### src/rtl/mdu_pkg.sv
// Shared definitions for the multiply/divide unit.
//   OP_*    : operation encodings presented on the Op port
//   state_e : control FSM states
//   CNT_W   : iteration counter width for the default 32-bit unit
//   cnt_width() : counter width for an arbitrary operand width
package mdu_pkg;

  localparam logic [1:0] OP_MULTU = 2'b00;
  localparam logic [1:0] OP_MULT  = 2'b01;
  localparam logic [1:0] OP_DIVU  = 2'b10;
  localparam logic [1:0] OP_DIV   = 2'b11;

  typedef enum logic [1:0] {
    S_IDLE = 2'b00,
    S_RUN  = 2'b01,
    S_FIX  = 2'b10
  } state_e;

  // One extra bit so the counter can reach WIDTH itself.
  function automatic int cnt_width(input int w);
    return $clog2(w) + 1;
  endfunction

  localparam int MDU_WIDTH = 32;
  localparam int CNT_W     = $clog2(MDU_WIDTH) + 1;

endpackage

### src/rtl/mdu_negate.sv
// Conditional two's-complement negation.
//   in_i  : N-bit value
//   neg_i : 1 = output -in_i, 0 = pass in_i through
//   out_o : result (wraps modulo 2^N, so -MIN == MIN)
module mdu_negate #(
  parameter int N = 32
) (
  input  logic [N-1:0] in_i,
  input  logic         neg_i,
  output logic [N-1:0] out_o
);

  assign out_o = neg_i ? (~in_i + N'(1)) : in_i;

endmodule

### src/rtl/mult_div_unit.sv
// Iterative radix-2 multiply/divide unit with architectural HI/LO.
// Multiply is shift-add, divide is restoring shift-subtract; both run on
// operand magnitudes and fix up signs in a final FIX cycle.
//   clk, rst          : clock, synchronous active-high reset
//   Start, Op         : launch MULTU/MULT/DIVU/DIV (accepted only in IDLE)
//   OpA, OpB          : operands, captured at Start
//   WriteHI/LO, WriteData : MTHI/MTLO, honoured only while idle
//   Busy              : operation in flight (RUN or FIX)
//   Done              : one-cycle pulse after HI/LO take the result
//   HI, LO            : product high/low, or remainder/quotient
module mult_div_unit
  import mdu_pkg::*;
#(
  parameter int WIDTH = 32
) (
  input  logic             clk,
  input  logic             rst,
  input  logic             Start,
  input  logic [1:0]       Op,
  input  logic [WIDTH-1:0] OpA,
  input  logic [WIDTH-1:0] OpB,
  input  logic             WriteHI,
  input  logic             WriteLO,
  input  logic [WIDTH-1:0] WriteData,
  output logic             Busy,
  output logic             Done,
  output logic [WIDTH-1:0] HI,
  output logic [WIDTH-1:0] LO
);

  localparam int CW = cnt_width(WIDTH);

  state_e             state_q, state_d;
  logic [1:0]         op_q, op_d;
  logic [WIDTH-1:0]   a_q, a_d;          // |OpA|
  logic [WIDTH-1:0]   b_q, b_d;          // |OpB|
  logic [WIDTH-1:0]   opa_raw_q, opa_raw_d;
  logic               neg_p_q, neg_p_d;  // negate product
  logic               neg_qt_q, neg_qt_d; // negate quotient
  logic               neg_r_q, neg_r_d;  // negate remainder
  logic [2*WIDTH-1:0] acc_q, acc_d;
  logic [CW-1:0]      cnt_q, cnt_d;
  logic [WIDTH-1:0]   hi_q, hi_d, lo_q, lo_d;
  logic               done_q, done_d;

  // ---------------- operand magnitudes at Start ----------------
  logic             op_signed, sign_diff;
  logic [WIDTH-1:0] opa_mag, opb_mag;

  assign op_signed = (Op == OP_MULT) || (Op == OP_DIV);
  assign sign_diff = OpA[WIDTH-1] ^ OpB[WIDTH-1];

  mdu_negate #(.N(WIDTH)) u_neg_a (
    .in_i (OpA),
    .neg_i(op_signed & OpA[WIDTH-1]),
    .out_o(opa_mag)
  );

  mdu_negate #(.N(WIDTH)) u_neg_b (
    .in_i (OpB),
    .neg_i(op_signed & OpB[WIDTH-1]),
    .out_o(opb_mag)
  );

  // ---------------- iteration datapath ----------------
  logic             is_mul;
  logic [WIDTH:0]   mul_sum;
  logic [2*WIDTH-1:0] mul_next;
  logic [WIDTH:0]   div_shift, div_diff;
  logic             div_ge;
  logic [2*WIDTH-1:0] div_next;

  assign is_mul = (op_q == OP_MULTU) || (op_q == OP_MULT);

  // Multiply: acc = {partial, multiplier}. Add multiplicand on LSB, then
  // shift right keeping the carry.
  assign mul_sum  = {1'b0, acc_q[2*WIDTH-1:WIDTH]}
                  + (acc_q[0] ? {1'b0, a_q} : {(WIDTH+1){1'b0}});
  assign mul_next = {mul_sum, acc_q[WIDTH-1:1]};

  // Divide: acc = {remainder, dividend/quotient}. Shift left one bit, try
  // subtracting the divisor; the borrow bit (MSB) says whether to restore.
  assign div_shift = {acc_q[2*WIDTH-1:WIDTH], acc_q[WIDTH-1]};
  assign div_diff  = div_shift - {1'b0, b_q};
  assign div_ge    = ~div_diff[WIDTH];
  assign div_next  = {(div_ge ? div_diff[WIDTH-1:0] : div_shift[WIDTH-1:0]),
                      acc_q[WIDTH-2:0], div_ge};

  // ---------------- sign correction ----------------
  logic [2*WIDTH-1:0] prod_fix;
  logic [WIDTH-1:0]   quo_fix, rem_fix;

  mdu_negate #(.N(2*WIDTH)) u_neg_p (
    .in_i (acc_q),
    .neg_i(neg_p_q),
    .out_o(prod_fix)
  );

  mdu_negate #(.N(WIDTH)) u_neg_q (
    .in_i (acc_q[WIDTH-1:0]),
    .neg_i(neg_qt_q),
    .out_o(quo_fix)
  );

  mdu_negate #(.N(WIDTH)) u_neg_r (
    .in_i (acc_q[2*WIDTH-1:WIDTH]),
    .neg_i(neg_r_q),
    .out_o(rem_fix)
  );

  // ---------------- FSM / next state ----------------
  always_comb begin
    state_d   = state_q;
    op_d      = op_q;
    a_d       = a_q;
    b_d       = b_q;
    opa_raw_d = opa_raw_q;
    neg_p_d   = neg_p_q;
    neg_qt_d  = neg_qt_q;
    neg_r_d   = neg_r_q;
    acc_d     = acc_q;
    cnt_d     = cnt_q;
    hi_d      = hi_q;
    lo_d      = lo_q;
    done_d    = 1'b0;

    case (state_q)
      S_IDLE: begin
        if (WriteHI) hi_d = WriteData;
        if (WriteLO) lo_d = WriteData;
        if (Start) begin
          op_d      = Op;
          a_d       = opa_mag;
          b_d       = opb_mag;
          opa_raw_d = OpA;
          neg_p_d   = (Op == OP_MULT) && sign_diff;
          neg_qt_d  = (Op == OP_DIV) && sign_diff;
          neg_r_d   = (Op == OP_DIV) && OpA[WIDTH-1];
          // Upper half cleared; lower half seeds the shifting operand.
          acc_d     = {{WIDTH{1'b0}},
                       ((Op == OP_MULTU) || (Op == OP_MULT)) ? opb_mag : opa_mag};
          cnt_d     = '0;
          state_d   = S_RUN;
        end
      end
      S_RUN: begin
        acc_d = is_mul ? mul_next : div_next;
        cnt_d = cnt_q + CW'(1);
        if (cnt_q == CW'(WIDTH-1)) state_d = S_FIX;
      end
      S_FIX: begin
        if (is_mul) begin
          hi_d = prod_fix[2*WIDTH-1:WIDTH];
          lo_d = prod_fix[WIDTH-1:0];
        end else if (b_q == '0) begin
          // Divide by zero: quotient all ones, remainder is the raw dividend.
          hi_d = opa_raw_q;
          lo_d = '1;
        end else begin
          // MIN / -1 falls out naturally: |MIN| quotient negates back to MIN.
          hi_d = rem_fix;
          lo_d = quo_fix;
        end
        done_d  = 1'b1;
        state_d = S_IDLE;
      end
      default: state_d = S_IDLE;
    endcase
  end

  always_ff @(posedge clk) begin
    if (rst) begin
      state_q   <= S_IDLE;
      op_q      <= OP_MULTU;
      a_q       <= '0;
      b_q       <= '0;
      opa_raw_q <= '0;
      neg_p_q   <= 1'b0;
      neg_qt_q  <= 1'b0;
      neg_r_q   <= 1'b0;
      acc_q     <= '0;
      cnt_q     <= '0;
      hi_q      <= '0;
      lo_q      <= '0;
      done_q    <= 1'b0;
    end else begin
      state_q   <= state_d;
      op_q      <= op_d;
      a_q       <= a_d;
      b_q       <= b_d;
      opa_raw_q <= opa_raw_d;
      neg_p_q   <= neg_p_d;
      neg_qt_q  <= neg_qt_d;
      neg_r_q   <= neg_r_d;
      acc_q     <= acc_d;
      cnt_q     <= cnt_d;
      hi_q      <= hi_d;
      lo_q      <= lo_d;
      done_q    <= done_d;
    end
  end

  assign Busy = (state_q != S_IDLE);
  assign Done = done_q;
  assign HI   = hi_q;
  assign LO   = lo_q;

endmodule

### config.mk
export PLATFORM = ihp-sg13g2
export DESIGN_NAME = mult_div_unit
export DESIGN_NICKNAME = d
export VERILOG_FILES = /design/src/rtl/mdu_pkg.sv /design/src/rtl/mdu_negate.sv /design/src/rtl/mult_div_unit.sv
export SDC_FILE = /design/constraint.sdc
export NUM_CORES = 1
export LEC_CHECK = 0
export ABC_CLOCK_PERIOD_IN_PS = 4800
export BUFFER_PORTS_ARGS = -buffer_cell sg13g2_buf_1
export CAP_MARGIN = 20
export CORE_MARGIN = 20
export CORE_UTILIZATION = 40
export DETAILED_ROUTE_END_ITERATION = 8
export GPL_TIMING_DRIVEN = 1
export SYNTH_ARGS = -nofsm -noshare
export SYNTH_HDL_FRONTEND = slang
export SYNTH_SLANG_ARGS = --single-unit
export TNS_END_PERCENT = 30
### constraint.sdc
create_clock -name clk -period 4.8 [get_ports clk]
set_input_delay 0.72 -clock clk [delete_from_list [all_inputs] [get_ports clk]]
set_output_delay 0.72 -clock clk [all_outputs]
set_load 0.05 [all_outputs]
Word-level counts from Yosys, hierarchy flattened --
Cells that the tools add are included.
Storage, ports and cells: flip-flop bits (word level) 238, input bits 103, output and inout bits 66, word-level logic and storage cells 83
Cells by class: $add $sub $neg 8, equality and inequality tests 10, multiplexer cells 25, bitwise operators 9, reductions and logical operators 18
Operator list (count):
- $mux 32 | 13
- $mux 64 | 3
- $add 32x1->32 const B | 4
- $not 32->32 | 4
- $pmux 32 s2 | 2
- $pmux 64 s2 | 1
- $add 64x1->64 const B | 1
- $not 64->64 | 1
- $add 32x32->33 | 1
- $sub 33x32->33 | 1
- $logic_not 32->1 | 1
- $pmux 6 s2 | 1
- $reduce_and 2->1 | 5
- $ne 2x2->1 const B | 4
- $add 6x1->6 const B | 1
- $eq 2x1->1 const B | 3
- $eq 6x5->1 const B | 1
- $logic_not 2->1 | 3
- $mux 6 | 1
- $reduce_bool 2->1 | 3
- $eq 2x2->1 const B | 2
- $mux 2 | 2
- $pmux 2 s2 | 1
- $logic_and 1x1->1 | 3
- other kinds (5) | 8

Logic depth before layout (Yosys ltp) --
Gate-level depths: netlist (run 1).
depth in word-level cells 7, mapped depth 20, gate-level depth less buffers 13

Hierarchy --
Synthesis (run 1) repeated with hierarchy kept, for this count alone.
Second synthesis, totals: cells, all modules 2994, area total of the unflattened synthesis 38619.1 um2
Modules (own cells, without submodules):
- mult_div_unit | times used 1, cells each 2374, area an instance 31671.7 um2, seq. area each 11610.3 um2
- mdu_negate at u_neg_a ... | times used 4, cells each 98, area an instance 1103.2 um2, seq. area each 0.0 um2
- mdu_negate at u_neg_p | times used 1, cells each 228, area an instance 2534.7 um2, seq. area each 0.0 um2

Worst setup path after synthesis (run 1) --
No wires, ideal clock.
path type in2reg, start in OpA[1], end reg acc_q[31], library setup time 0.127 ns, arrival time 2.573 ns, required time 4.673 ns, path slack 2.100 ns, stages on the path 17, buffers on the path 4, cell sequence buf_1 -> or4_1 -> buf_1 -> or4_1 -> buf_1 -> nor4_2 -> nand3_1 -> buf_1 -> nand2b_1 -> nor3_1 -> nor2b_1 -> nand2b_1 -> o21ai_1 -> nand3_1 -> o21ai_1 -> a21oi_1 -> o21ai_1
On the way: longest elaborated chain between the ends 6
RTL lines:
- start, declared | line mult_div_unit.sv:20 | input logic [WIDTH-1:0] OpA,
- $not 32->32 | line mdu_negate.sv:13 | assign out_o = neg_i ? (~in_i + N'(1)) : in_i;
- $add 32x1->32 | line mdu_negate.sv:13
- $mux 32 | line mdu_negate.sv:13
- $mux 32 | line mult_div_unit.sv:141 | ((Op == OP_MULTU) || (Op == OP_MULT)) ? opb_mag : opa_mag};
- $mux 64 | line mult_div_unit.sv:131 | if (Start) begin
- $pmux 64 s2 | line mult_div_unit.sv:127 | case (state_q)
- end signal, assigned | line mult_div_unit.sv:181 | acc_q <= '0;
- end signal, assigned | line mult_div_unit.sv:195 | acc_q <= acc_d;
- end, declared | line mult_div_unit.sv:41 | logic [2*WIDTH-1:0] acc_q, acc_d;
No other way between the ends. The select of a mux whose other input is x is not followed. A chain may end at the register's enable or synchronous reset.

Final worst setup path (run 1) --
start reg acc_q[1], end reg hi_q[5] (netlist: HI[5])
On the way: longest elaborated chain between the ends 5
RTL lines:
- $not 64->64 | line mdu_negate.sv:13
- $add 64x1->64 | line mdu_negate.sv:13
- $mux 64 | line mdu_negate.sv:13
- $mux 32 | line mult_div_unit.sv:152 | if (is_mul) begin
- $pmux 32 s2 | line mult_div_unit.sv:127
- end signal, assigned | line mult_div_unit.sv:197 | hi_q <= hi_d;
- end, declared | line mult_div_unit.sv:43 | logic [WIDTH-1:0] hi_q, hi_d, lo_q, lo_d;
No other way between the ends.

==> results.yml, run 1 <==
placement:
  place_ws_ns: 1.40
  place.gp.congestion: 0.540
  dpl_cell_area_um2: 39500
  dp_hpwl_mm: 85.5
  portBuffers: 168
yosys:
  synth.avg_cell_area_um2: 12.3
  synthMuxAreaShare_pct: 3.14
  ys_ff_latch: 236
  synth_top_area_share_pct: 30.7
  yosys.area.top_type: "dfrbpq_1"
  yosysWarningCount: 1
  synth_comb_area_leader: "simple AND/OR/NAND/NOR gates"
  yosys.area_share.xor_xnor_pct: 8.22
  ys_top_cells_by_area: "dfrbpq_1 31%, a21oi_1 9.6%, nor2_1 8.6%, buf_1 7.1%, o21ai_1 6.3%"
  synth.distinct_cells: 35
  synth_most_common_cell: "nor2_1"
  synth_area_um2: 37600
  synth_compound_area_share_pct: 21.1
  synth_simple_gate_area_share_pct: 27.3
  synthFlopType: "dfrbpq_1"
  synthesis.instances: 3054
  ys_seq_area_share_pct: 30.7
  synthTopCellsByCount: "448 x nor2_1, 399 x a21oi_1, 366 x buf_1"
cts:
  cts_buffer_depth: 3
  cts_resized: 0
  cts_tree: "built"
  cts_buffers: 39
  h-tree-depth: 3
  cts_sinks: 236
  cts-root-buf: "buf_16"
  hold_buffers: 0
  clk_pin_slew_ns: 0.03
  post-cts-setup-buffers: 0
  insertion_delay_ns: 0.27
detailed_routing:
  num_vias: 21500
  ant_nets: 0
  wire_per_inst_um: 30.5
  route.detailed.drc: 0
  wirelength_mm: 103
  via_per_inst: 6.36
  drt-pass1-iter-count: 5
  drtIter0Drc: 1360
setup_path:
  critPathBufInv: 2
  crit_path_max_fanout: 8
  path_cells: "or4_1 -> nor4_1 -> nand4_1 -> nor3_1 -> and2_1 -> nand2b_1 -> buf_1 -> buf_1 -> o21ai_1 -> xor2_1 -> o21ai_1 -> nor2_1 -> nor3_1"
  cpMaxStageDelayCell: "nor4_1"
  max_stage_delay_ns: 0.68
  cp.arrival_ns: 3.57
  worst_setup_path_start_kind: "register"
  worst_setup_path_end_kind: "register"
  crit_type: "register to register"
  cp_top_family: "simple AND/OR/NAND/NOR gates"
  critPathRequiredTime_ns: 4.92
  reg2reg_setup_slack_ns: 1.35
grt:
  grt_pass1_wl_mm: 151
  grt_max_degree: 9
  grt_usage_pct: 10.8
  antenna_found_initial: 0
  grt_pass1_vias: 20600
  grt_overflow_total: 0
floorplan:
  num_rows: 80
  start_util_pct: 40.6
  ios: 169
  core_um2: 92600
  die-area_um2: 120000
  fp.dieH_um: 347
  fp.dieW_um: 347
  tapCellCount: 0
layout:
  design_area_um2: 41300
  layout.nets: 3475
  antenna_cells: 0
  drive_above_1_share_pct: 1.57
  syn2layout_area_growth_pct: 9.90
sta:
  finalSetupViolCount: 0
  maxSlewViolCount: 0
  whs_ns: 0.267
  fin_crit_sh_pct: 71.9
  drv_fanout: 0
  min_period_ns: 3.45
  fin_ws_ns: 1.35
  setup_tns_ns: 0
  relSlewSlack_pct: 67.3
  rsz0062_at_grt: "no"
  tightest_slew_ns: 0.821
  finalClockSkew_ns: 0.00996
  finalHoldViolations: 0
  fmax_mhz: 290
worst_hold_path:
  hp-class: "register to register"
power:
  powerDensity_nw_per_um2: 140
  irDropWorstVdd_mv: 3.55
  p_leak_nw: 3340
  p_total_mw: 5.80
run:
  max-cap-violations: 0
run_status:
  status: "completed"
## routing by layer
metal	GRT usage, %	wire length (um)	vias up	part of all wire [%]
Metal4	0.189	4640	25	4.5
Metal2	25.4	50200	9888	49
Metal3	18.4	47900	763	47
Metal1	-	-	10800	-
Metal5	0	176	-	0.17
## flip-flops by register name, indices dropped and copies added (netlist names)
register	cells
Done	1
HI	32
LO	32
a_q	32
acc_q	64
b_q	32
cnt_q	6
neg_p_q	1
neg_qt_q	1
neg_r_q	1
op_q	1
opa_raw_q	31
state_q	2
## logic make-up (layout without fill, tap and decap cells)
family | count (synthesis) | in the layout
buffers and inverters | 490 | 574
DFF | 236 | 236
muxes | 65 | 65
AOI/OAI and AO/OA | 815 | 815
and+or+nand+nor | 1234 | 1234
other | 1 | 236
xor gates and xnor gates | 213 | 213
## placed cells by master, fill, tap and decap left out, drive strengths merged, types with 78 or more instances in the layout
master  netlist  final
tiehi         1    236
nand2       301    301
nor3         90     90
a21oi       399    399
xnor2       142    142
buf         407    490
nand2b       78     78
dfrbpq      236    236
inv          83     84
nor2        448    448
o21ai       260    260
## power by group
part | switching (mW) | internal [mW] | total, mW
clock network | 0.673 | 1.25 | 1.92
registers | 0.0992 | 2.81 | 2.91
logic | 0.640 | 0.330 | 0.970
## path summary, 6_finish.rpt
path            start    endpoint  depth (start not counted)
min          cnt_q[5]  state_q[1]                          1
max          acc_q[1]       HI[5]                         13
min reg2reg  cnt_q[5]  state_q[1]                          1
max reg2reg  acc_q[1]       HI[5]                         13
## final cells by class
type,instances,area (um2)
repair buffers,449,3260
inverters,83,452
flip-flops and latches,236,11600
clock buffers,41,1860
fillers,5909,51300
clock inverters,1,10.9
tie cells,236,1710
multi-input cells,2327,22500
## metrics by stage
step | util (%) | instances
2_1_floorplan | - | 3289
3_3_place_gp | 42.6 | 3331
3_5_place_dp | 42.6 | 3331
4_1_cts | 44.6 | 3373
5_1_grt | 44.6 | 3373
6_report | 44.6 | 3373
No activity file was read; power rests on OpenSTA's default activity.
==> run 2, diff against run 1 <==
--- a/config.mk
+++ b/config.mk
@@ -5,7 +5,7 @@
 export SDC_FILE = /design/constraint.sdc
 export NUM_CORES = 1
 export LEC_CHECK = 0
-export ABC_CLOCK_PERIOD_IN_PS = 4800
+export ABC_CLOCK_PERIOD_IN_PS = 3500
 export BUFFER_PORTS_ARGS = -buffer_cell sg13g2_buf_1
 export CAP_MARGIN = 20
 export CORE_MARGIN = 20
==> constraint.sdc (replaced) <==
create_clock -name clk -period 3.5 [get_ports clk]
set_input_delay 0.525 -clock clk [delete_from_list [all_inputs] [get_ports clk]]
set_output_delay 0.525 -clock clk [all_outputs]
set_load 0.05 [all_outputs]
==> results.yml, run 2 (synthesis results as in run 1) <==
cts:
  h-tree-depth: 3
  cts_sinks: 236
  cts_buffers: 39
  post-cts-setup-buffers: 0
  cts_tree: "built"
  insertion_delay_ns: 0.27
  cts_buffer_depth: 3
  cts-root-buf: "buf_16"
  clk_pin_slew_ns: 0.03
  cts_resized: 0
  hold_buffers: 0
sta:
  min_period_ns: 3.03
  drv_fanout: 0
  rsz0062_at_grt: "no"
  fin_crit_sh_pct: 86.6
  finalClockSkew_ns: 0.0119
  finalHoldViolations: 0
  finalSetupViolCount: 0
  relSlewSlack_pct: 71.2
  maxSlewViolCount: 0
  tightest_slew_ns: 0.723
  fmax_mhz: 330
  setup_tns_ns: 0
grt:
  grt_usage_pct: 10.7
  grt_pass1_wl_mm: 151
  grt_overflow_total: 0
  grt_pass1_vias: 20900
  antenna_found_initial: 0
  grt_max_degree: 9
detailed_routing:
  wl_metal3_mm: 47.0
  via_per_inst: 6.34
  ant_nets: 0
  num_vias: 21400
  drt-pass1-iter-count: 5
  wire_per_inst_um: 30.2
  drtIter0Drc: 1402
  wirelength_mm: 102
  wl_metal2_mm: 49.6
  route.detailed.drc: 0
  wl_metal4_mm: 5.45
floorplan:
  ios: 169
  fp.dieH_um: 347
  tapCellCount: 0
  num_rows: 80
  die-area_um2: 120000
  start_util_pct: 40.6
  core_um2: 92600
  fp.dieW_um: 347
power:
  p_int_mw: 6.02
  clockPowerShare_pct: 33.0
  powerDensity_nw_per_um2: 192
  p_leak_nw: 3330
  seqPwrFrac_pct: 50.3
  p_sw_share_pct: 24.1
  p_total_mw: 7.94
  power_switching_mw: 1.92
  p_comb_share_pct: 16.7
  irDropWorstVdd_mv: 4.72
layout:
  nFillCells: 5927
  utilization_pct: 44.7
  antenna_cells: 0
  layout_commonest_cell: "buf_1"
  regMostFlops: "acc_q"
  drive_above_1_share_pct: 1.74
  layout.nets: 3485
  largest_reg_flops: 64
  final_cell_mix: "453 x buf_1, 448 x nor2_1, 399 x a21oi_1"
  syn2layout_area_growth_pct: 10.1
setup_path:
  path_cells: "nand2b_1 -> nand3_1 -> a221oi_1 -> or4_1 -> nand4_1 -> and3_1 -> nor4_2 -> a21o_1 -> nand3_1 -> buf_2 -> buf_1 -> nor2_1 -> xnor2_1 -> nand2_1 -> a21oi_1"
  r2r_cells: 15
  worst_setup_path_start_kind: "register"
  crit_type: "register to register"
  reg2reg_setup_slack_ns: 0.47
  r2r-start: "b_q[0]"
  cpMaxStageDelayCell: "a221oi_1"
  endpoint: "acc_q[36]"
  max_stage_delay_ns: 0.34
  rr_endpoint: "acc_q[36]"
  critPathRequiredTime_ns: 3.64
  cp.arrival_ns: 3.17
  crit_start: "b_q[0]"
  crit_path_max_fanout: 7
  worst_setup_path_end_kind: "register"
  cp_common_cell: "nand3_1"
placement:
  dp_hpwl_mm: 84.8
  place.gp.congestion: 0.542
  portBuffers: 168
worst_hold_path:
  hp-class: "register to register"
run_status:
  status: "completed"
run:
  max-cap-violations: 0
## run 2: power by group through the flow
stage	combinational, mW	clock, mW	sequential (mW)
2_1_floorplan	0.971	0	3.98
3_3_place_gp	1.30	0	4.02
3_5_place_dp	1.30	0	4.02
4_1_cts	1.31	2.63	3.99
5_1_grt	1.46	2.73	4.01
6_report	1.33	2.62	3.99
## run 2: worst min path at each step
stage | end | cells after the start | from | slack [ns]
6_report | state_q[1] | 1 | cnt_q[5] | 0.28
5_1_grt | state_q[1] | 1 | cnt_q[5] | 0.29
4_1_cts | state_q[1] | 1 | cnt_q[5] | 0.27
3_5_place_dp | state_q[1] | 1 | cnt_q[5] | 0.27
3_3_place_gp | state_q[1] | 1 | cnt_q[5] | 0.26
2_1_floorplan | state_q[1] | 1 | cnt_q[5] | 0.25
## run 2: cell type report
cell class / count / area, um2 / share of cell area (%)
clock buffer: 41 / 1860 / 4.49
clock inverter: 1 / 10.9 / 0.0263
inverter: 83 / 452 / 1.09
multi-input combinational: 2327 / 22500 / 54.3
sequential: 236 / 11600 / 27.9
tie: 236 / 1710 / 4.14
timing repair buffer: 459 / 3340 / 8.07
## run 2: worst max-delay path, delay by kind of cell (launching register included)
kind | cells | cell delay, ns
AND/OR/NAND/NOR | 9 | 1.63
flip-flops | 1 | 0.25
XOR/XNOR | 1 | 0.10
buffers and inverters | 2 | 0.36
AO/OA/AOI/OAI | 3 | 0.54
## run 2: stage by stage
step | area, um2 | worst slack [ns] | hold slack, ns | cells
finish | 41400 | 0.469 | 0.275 | 3383
global route | 41400 | 0.180 | 0.294 | 3383
CTS | 41400 | 0.506 | 0.274 | 3383
detailed placement | 39500 | 0.419 | 0.266 | 3341
global placement | 39500 | 0.455 | 0.256 | 3341
floorplan | 39300 | 0.995 | 0.250 | 3289
## run 2: routing by layer
layer | vias up | GRT usage [%] | share of wire [%]
Metal2 | 9908 | 25.5 | 49
Metal3 | 704 | 17.8 | 46
Metal4 | 15 | 0.329 | 5.3
Metal5 | - | 0 | 0.094
Metal1 | 10800 | - | -
==> run 3, diff against run 2 <==
--- a/config.mk
+++ b/config.mk
@@ -5,7 +5,6 @@
 export SDC_FILE = /design/constraint.sdc
 export NUM_CORES = 1
 export LEC_CHECK = 0
-export ABC_CLOCK_PERIOD_IN_PS = 3500
 export BUFFER_PORTS_ARGS = -buffer_cell sg13g2_buf_1
 export CAP_MARGIN = 20
 export CORE_MARGIN = 20
==> constraint.sdc (replaced) <==
create_clock -name clk -period 2.44 [get_ports clk]
set_input_delay 0.366 -clock clk [delete_from_list [all_inputs] [get_ports clk]]
set_output_delay 0.366 -clock clk [all_outputs]
set_load 0.05 [all_outputs]
==> results.yml, run 3 (synthesis results as in run 1) <==
run_status:
  status: "completed"
placement:
  dp_hpwl_mm: 87.2
  portBuffers: 168
  place_ws_ns: -0.0669
  place.gp.congestion: 0.537
  placedCellCount: 3574
  dpl_cell_area_um2: 41500
grt:
  grt_overflow_total: 0
  grt_pass1_vias: 21800
  antenna_found_initial: 0
  grt_max_degree: 9
  grt_usage_pct: 11.0
  grt_pass1_wl_mm: 155
sta:
  finalSetupViolCount: 0
  setup_tns_ns: 0
  fin_ws_ns: 0.0516
  fin_crit_sh_pct: 97.9
  min_period_ns: 2.39
  rsz0062_at_grt: "yes"
  finalHoldViolations: 0
  whs_ns: 0.280
  finalClockSkew_ns: 0.0114
  relSlewSlack_pct: 78.0
  maxSlewViolCount: 0
  drv_fanout: 0
  fmax_mhz: 419
  tightest_slew_ns: 0.552
layout:
  layout.nets: 3727
  layout_commonest_cell: "buf_1"
  fin_cells: 3625
  final_cell_mix: "625 x buf_1, 434 x nor2_1, 392 x a21oi_1"
  largest_reg_flops: 64
  design_area_um2: 43700
  drive_above_1_share_pct: 4.77
  antenna_cells: 0
  utilization_pct: 47.2
  syn2layout_area_growth_pct: 16.3
  regMostFlops: "acc_q"
power:
  irDropWorstVdd_mv: 10.3
  p_total_mw: 11.6
  p_leak_nw: 3210
  powerDensity_nw_per_um2: 265
cts:
  cts_buffers: 39
  cts_buffer_depth: 3
  insertion_delay_ns: 0.27
  cts-root-buf: "buf_16"
  clk_pin_slew_ns: 0.03
  cts_sinks: 236
  cts_tree: "built"
  hold_buffers: 0
  h-tree-depth: 3
floorplan:
  core_um2: 92600
  ios: 169
  start_util_pct: 40.6
  fp.dieW_um: 347
  tapCellCount: 0
  die-area_um2: 120000
  fp.dieH_um: 347
  num_rows: 80
detailed_routing:
  ant_nets: 0
  wire_per_inst_um: 28.9
  wl_metal3_mm: 48.2
  top_layer: "Metal5"
  via_per_inst: 6.14
  drtIter0Drc: 1646
  drt-pass1-iter-count: 5
  num_vias: 22300
  wl_metal4_mm: 4.95
  wl_metal2_mm: 51.2
  wirelength_mm: 105
  route.detailed.drc: 0
setup_path:
  path_cells: "nand2b_1 -> nand3_1 -> a221oi_1 -> buf_2 -> or4_1 -> nand4_1 -> buf_4 -> and3_1 -> nor4_2 -> a21o_1 -> nand3_1 -> buf_8 -> buf_1 -> a21oi_2 -> nand2_2 -> a221oi_1"
  worst_setup_path_end_kind: "register"
  max_stage_delay_ns: 0.22
  worst_setup_path_start_kind: "register"
  cp.arrival_ns: 2.48
  crit_path_max_fanout: 8
  critPathRequiredTime_ns: 2.53
  crit_type: "register to register"
  cpMaxStageDelayCell: "a221oi_1"
  cp_top_family: "simple AND/OR/NAND/NOR gates"
  critPathBufInv: 4
worst_hold_path:
  hp-class: "register to register"
run:
  max-cap-violations: 0
==> run 3: changes by cell type in the layout (fill, tap and decap cells not counted), moves of 5 or more <==
cell	change
nor4_2	+5
a21oi_2	+7
nor3_1	-6
nor2_2	+14
buf_4	+17
buf_1	+172
buf_8	+9
nor2_1	-14
nor4_1	-5
buf_2	+44
a21oi_1	-7
nor3_2	+6
==> run 3: power by group <==
part | switching (mW) | internal (mW)
Clock | 1.32 | 2.45
Sequential | 0.153 | 5.53
Combinational | 1.35 | 0.774
==> run 3: what timing repair did <==
action                                  in CTS  in global routing
resized for setup                            3                 57
pin swaps                                    3                 26
cloned                                       0                  0
endpoints found under the setup margin       3                 68
setup buffers                                1                  8
==> run 3: path summary, 6_finish.rpt <==
| kind | start | to | slack, ns | cells after the start |
|---|---|---|---|---|
| min | cnt_q[5] | state_q[1] | 0.28 | 1 |
| max reg2reg | acc_q[33] | acc_q[0] | 0.05 | 16 |
| max | acc_q[33] | acc_q[0] | 0.05 | 16 |
| min reg2reg | cnt_q[5] | state_q[1] | 0.28 | 1 |
==> run 3: layout make-up <==
type	instances	area, um2
Inverter	83	452
Timing Repair Buffer	701	5450
Tie cell	236	1710
Clock inverter	1	10.9
Multi-Input combinational cell	2327	22700
Sequential cell	236	11600
Fill cell	5823	48900
Clock buffer	41	1860
==> run 3: metal layers <==
metal   global-route usage (%)  up-vias
Metal1                       -    11300
Metal3                    18.5      664
Metal5                  0.0282        -
Metal2                    26.1    10300
Metal4                   0.235       28
